[config.mk]
export PLATFORM = asap7
export DESIGN_NAME = transpose_a_stream_buffer
export DESIGN_NICKNAME = d
export VERILOG_FILES = /design/src/rtl/transpose_a_stream_buffer.sv
export SDC_FILE = /design/constraint.sdc
export NUM_CORES = 2
export LEC_CHECK = 0
export ABC_CLOCK_PERIOD_IN_PS = 3750
export BUFFER_PORTS_ARGS = -buffer_cell BUFx2_ASAP7_75t_R
export CAP_MARGIN = 5
export CORE_MARGIN = 2.5
export CORE_UTILIZATION = 55
export CORNER = TC
export DETAILED_ROUTE_END_ITERATION = 16
export PLACE_DENSITY = 0.83
export SETUP_SLACK_MARGIN = 2.0
export SLEW_MARGIN = 20
export SYNTH_ARGS = -nofsm -noshare
export SYNTH_HDL_FRONTEND = slang
export SYNTH_SLANG_ARGS = --single-unit
[constraint.sdc]
# times in ps, capacitances in fF
create_clock -name clk -period 3750 [get_ports clk]
set_input_delay 750 -clock clk [delete_from_list [all_inputs] [get_ports clk]]
set_output_delay 750 -clock clk [all_outputs]
set_load 5 [all_outputs]
[src/rtl/transpose_a_stream_buffer.sv]
`default_nettype none
// ==========================================================================
// transpose_a_stream_buffer : ping-pong buffer, row-major A in, column-major
// A out. Optional mat_count port with XPOSE_COUNT_EN.  Rev 1.0
// ==========================================================================
module transpose_a_stream_buffer #(
   parameter int DATA_W = 32,
   parameter int ROWS   = 4,
   parameter int COLS   = 4
) (
   input  logic              clk,
   input  logic              rst,
   input  logic              valid_in,
   output logic              ready_in,
   input  logic [DATA_W-1:0] data_in,
   output logic              valid_out,
   input  logic              ready_out,
   output logic [DATA_W-1:0] data_out,
   output logic              last_out
`ifdef XPOSE_COUNT_EN
   ,
   output logic [15:0]       mat_count
`endif
);

   localparam int DEPTH = ROWS * COLS;
   localparam int IDX_W = (DEPTH > 1) ? $clog2(DEPTH) : 1;
   localparam int ROW_W = (ROWS > 1) ? $clog2(ROWS) : 1;
   localparam int COL_W = (COLS > 1) ? $clog2(COLS) : 1;
   localparam logic [ROW_W-1:0] ROW_LAST = ROW_W'(ROWS - 1);
   localparam logic [COL_W-1:0] COL_LAST = COL_W'(COLS - 1);

   logic [DATA_W-1:0] mem_q [2][DEPTH];

   logic [1:0]       full_q, full_d;
   logic             w_sel_q, w_sel_d;
   logic             r_sel_q, r_sel_d;
   logic [ROW_W-1:0] wr_row_q, wr_row_d, rd_row_q, rd_row_d;
   logic [COL_W-1:0] wr_col_q, wr_col_d, rd_col_q, rd_col_d;

   logic             wr_fire, rd_fire, wr_done, rd_done;
   logic [IDX_W-1:0] wr_idx, rd_idx;

   always_comb begin
      // Gating with rst keeps ready_in low for the whole reset pulse.
      ready_in  = !rst && !full_q[w_sel_q];
      valid_out = full_q[r_sel_q];
      wr_fire   = valid_in && ready_in;
      rd_fire   = valid_out && ready_out;
      wr_done   = wr_fire && (wr_row_q == ROW_LAST) && (wr_col_q == COL_LAST);
      rd_done   = rd_fire && (rd_row_q == ROW_LAST) && (rd_col_q == COL_LAST);
      wr_idx    = IDX_W'(int'(wr_row_q) * COLS + int'(wr_col_q));
      rd_idx    = IDX_W'(int'(rd_row_q) * COLS + int'(rd_col_q));
      data_out  = valid_out ? mem_q[r_sel_q][rd_idx] : '0;
      last_out  = valid_out && (rd_row_q == ROW_LAST) && (rd_col_q == COL_LAST);
   end

   always_comb begin
      wr_row_d = wr_row_q;
      wr_col_d = wr_col_q;
      rd_row_d = rd_row_q;
      rd_col_d = rd_col_q;
      w_sel_d  = w_sel_q ^ wr_done;
      r_sel_d  = r_sel_q ^ rd_done;
      full_d   = full_q;

      if (wr_fire) begin
         if (wr_col_q == COL_LAST) begin
            wr_col_d = '0;
            wr_row_d = (wr_row_q == ROW_LAST) ? '0 : wr_row_q + ROW_W'(1);
         end else begin
            wr_col_d = wr_col_q + COL_W'(1);
         end
      end

      // Row is the inner index on the read side: this produces column-major order.
      if (rd_fire) begin
         if (rd_row_q == ROW_LAST) begin
            rd_row_d = '0;
            rd_col_d = (rd_col_q == COL_LAST) ? '0 : rd_col_q + COL_W'(1);
         end else begin
            rd_row_d = rd_row_q + ROW_W'(1);
         end
      end

      // Completions always target different banks, so both updates apply.
      if (wr_done) full_d[w_sel_q] = 1'b1;
      if (rd_done) full_d[r_sel_q] = 1'b0;
   end

   always_ff @(posedge clk or posedge rst) begin
      if (rst) begin
         full_q   <= '0;
         w_sel_q  <= 1'b0;
         r_sel_q  <= 1'b0;
         wr_row_q <= '0;
         wr_col_q <= '0;
         rd_row_q <= '0;
         rd_col_q <= '0;
         for (int b = 0; b < 2; b++) begin
            for (int i = 0; i < DEPTH; i++) begin
               mem_q[b][i] <= '0;
            end
         end
      end else begin
         full_q   <= full_d;
         w_sel_q  <= w_sel_d;
         r_sel_q  <= r_sel_d;
         wr_row_q <= wr_row_d;
         wr_col_q <= wr_col_d;
         rd_row_q <= rd_row_d;
         rd_col_q <= rd_col_d;
         if (wr_fire) mem_q[w_sel_q][wr_idx] <= data_in;
      end
   end

`ifdef XPOSE_COUNT_EN
   logic [15:0] mat_count_q, mat_count_d;

   always_comb begin
      mat_count_d = mat_count_q + {15'd0, (rd_fire && last_out)};
   end

   always_ff @(posedge clk or posedge rst) begin
      if (rst) mat_count_q <= '0;
      else     mat_count_q <= mat_count_d;
   end

   assign mat_count = mat_count_q;
`endif

endmodule
`default_nettype wire

==> metrics <==
total track usage=between 10% and 20%; area share of the largest cell type after synthesis=between 40% and 50%; worst vdd ir=around 0.0010 V; CP Max Fanout=slightly above 60; critical path depth in cells=4; violated checks=max-slew violations; delay-heaviest family, CP=buffers and inverters; Synth Register Bits=~1000; max cap viols=0; Worst Reg-to-Reg Cells=8; Setup crit end kind=primary output; Synth area leaders=DFFASRHQNx1 50%, OA21x2 13%, NAND2x1 12%; Internal=around 0.75 mW; Die Span X=42.9 um; most used cell, CP=BUFx2; worst min-delay path category=reg -> reg; Clock transition at path regs=roughly 18 ps; slowest stage delay, CP=37 ps; Post-Syn Instances=~5400; Remaining DRCs=0; Avg WL per Cell=a little under 3 um; most frequent cell after synthesis=NAND2x1; ys async rst share=between 90% and 100%; unrepaired setup endpoints after global routing=no; Clock Path Buffers=3; ANT nets after route=0; worst r2r src=wr_row_q[1]; total negative slack=0 ps; skew final=around 12 ps; Initial Utilization=~56%; Worst-Margin Slew=about 370 ps; Sw Pwr=roughly 0.46 mW; Total Wirelength=19300 um; Detailed Place HPWL=10900 um; final setup violation count=0; Yosys Warn Count=1; Worst-Skew Late Latency=~110 ps; FP Rows=between 100 and 150; number of global-route vias before repair=between 40000 and 50000; via count of the routed design=between 50000 and 60000; Die ar.=around 0.0018 mm2; worst path bufs/invs=3; leakage power=around 690 nW; I/O Pins=71; CTS root buf=BUFx8; fin crit share=approximately 43%; critical path endpoint=ready_in; fin nets=between 6000 and 7000; CTS tree=done; Power Density=approximately 1400 mW/mm2; Area Growth Syn to Fin=6.79%; gpl congestion=approximately 0.58; Post-Syn Area=just under 800 um2; Overflow after GRT=0; die height=roughly 43 um; slowest CP cell=AND2x2; # clock sinks=1036; share of power burned in registers=35.3%; Syn Area/Cell=between 0.1 and 0.15 um2; core area=around 0.0014 mm2; final worst slack=approximately 2100 ps; Hold Vio Cnt, Final=0; dominant synthesized flop cell=DFFASRHQNx1; net switching fraction of the power=a little under two fifths; largest net degree at the start of global routing=168; CP Launch Point=rst; total CTS buffers=52; Yosys cell types=37; Gate power share=between 40% and 50%; Final Critical Period=1610 ps; hold buffers post-CTS=0; type of origin of the critical path=primary input; Post-CTS Repair Setup Buffers=0; required time at the worst-slack endpoint=3000 ps; Worst EP arrival=roughly 860 ps; Clk pwr share=around a fifth; drt via density=between 8 and 9; Slew Viols, Final=66; crit-path cells=BUFx2, INVx8, AND2x2, BUFx2; DRT iter0 DRCs=approximately 1600; FF-to-FF End=mem_q[706]; Crit Path Category=in -> out; commonest cells in the netlist=1083 x NAND2x1, 1036 x DFFASRHQNx1, 1035 x OA21x2, 458 x BUFx2, 439 x AO21x1; run status=finished, violations left; Synth area leader=DFFASRHQNx1; Filler cells=roughly 6700; first-pass GRT wire length=about 29000 um; Reg2Reg Setup Slack=a little over 3000 ps; pre-CTS setup slack=2137 ps; post-cts gate resize count=0; ant diodes=0; First-pass DRT Iterations=4; Slew headroom=-15.0%; H-tree depth=2; Fmax=between 600 and 700 MHz; share of cells above drive strength 1=between 30% and 40%; PortBufs=70; post-synthesis sequential area ratio=between 40 and 50%
## power by group through the flow
stage                     combinational (mW)  clock, mW  sequential, mW
final                                  0.550      0.232           0.427
after global routing                   0.567      0.240           0.429
after CTS                              0.539      0.231           0.426
after detailed placement               0.537          0           0.434
after global placement                 0.533          0           0.432
after floorplan                        0.477          0           0.435
## cells by family after synthesis
| family | after synthesis | synth area share (%) |
|---|---|---|
| xor+xnor | 7 | 0.142 |
| compound gates | 2027 | 27.0 |
| other cells | 1 | 0.00554 |
| buf+inv | 902 | 7.29 |
| flops | 1036 | 49.8 |
| simple gates | 1399 | 15.8 |
## how the worst min path moves through the flow
stage                     startpoint        end  slack [ps]  cells past startpoint
final                      full_q[0]  full_q[0]          60                      1
after global routing       full_q[0]  full_q[0]          63                      1
after CTS                  full_q[0]  full_q[0]          59                      1
after detailed placement   full_q[0]  full_q[0]          60                      1
after global placement     full_q[0]  full_q[0]          60                      1
after floorplan            full_q[0]  full_q[0]          57                      1
## through the flow
step / utilization (%) / total power, mW / area (um2) / hold WS (ps) / std cells
after floorplan: - / 0.912 / 834 / 56.5 / 6407
after CTS: 59.2 / 1.20 / 840 / 59.2 / 6475
after global placement: 57.6 / 0.965 / 818 / 59.9 / 6386
final: 59.4 / 1.21 / 843 / 59.9 / 6484
after detailed placement: 57.7 / 0.970 / 818 / 59.6 / 6387
after global routing: 59.4 / 1.24 / 843 / 63.4 / 6484
## layer usage
| metal | part of all wire (%) | up-vias | GRT usage, % | wire length [um] |
|---|---|---|---|---|
| M1 | - | 18500 | - | - |
| M2 | 30 | 31100 | 29.5 | 5780 |
| M3 | 50 | 5497 | 25.5 | 9720 |
| M4 | 18 | 263 | 2.87 | 3540 |
| M5 | 1.5 | 12 | 1.33 | 298 |
| M6 | 0.052 | 0 | 0 | 10 |
| M7 | 0 | - | 0 | 0 |
## registers in the layout (all words and copies together), names as in the netlist
signal    count
full_q        2
mem_q      1024
r_sel_q       1
rd_col_q      2
rd_row_q      2
w_sel_q       1
wr_col_q      2
wr_row_q      2
## cells in the final DEF (no fill, tap or decap), types with 22 or more instances in the layout
| cell | count |
|---|---|
| AO32x1 | 29 |
| TIEHIx1 | 1036 |
| BUFx16f | 50 |
| AND2x2 | 119 |
| AO21x1 | 439 |
| OR4x1 | 113 |
| OA211x2 | 417 |
| BUFx2 | 75 |
| NAND2x1 | 1083 |
| INVx1 | 371 |
| OA21x2 | 1035 |
| OR2x2 | 49 |
| BUFx3 | 72 |
| AOI211x1 | 51 |
| BUFx8 | 22 |
| AO22x1 | 29 |
| DFFASRHQNx1 | 1036 |
## cell type report
cell class / count / area [um2] / share of cell area (%)
Clock inverter: 2 / 0.160 / 0.0190
Multi-Input combinational cell: 3433 / 339 / 40.2
Sequential cell: 1036 / 393 / 46.6
Tap cell: 348 / 10.1 / 1.20
Timing Repair Buffer: 168 / 16.9 / 2.00
Inverter: 375 / 16.8 / 1.99
Clock buffer: 86 / 21.9 / 2.59
Tie cell: 1036 / 45.3 / 5.38
No activity file was read; power rests on OpenSTA's default activity.
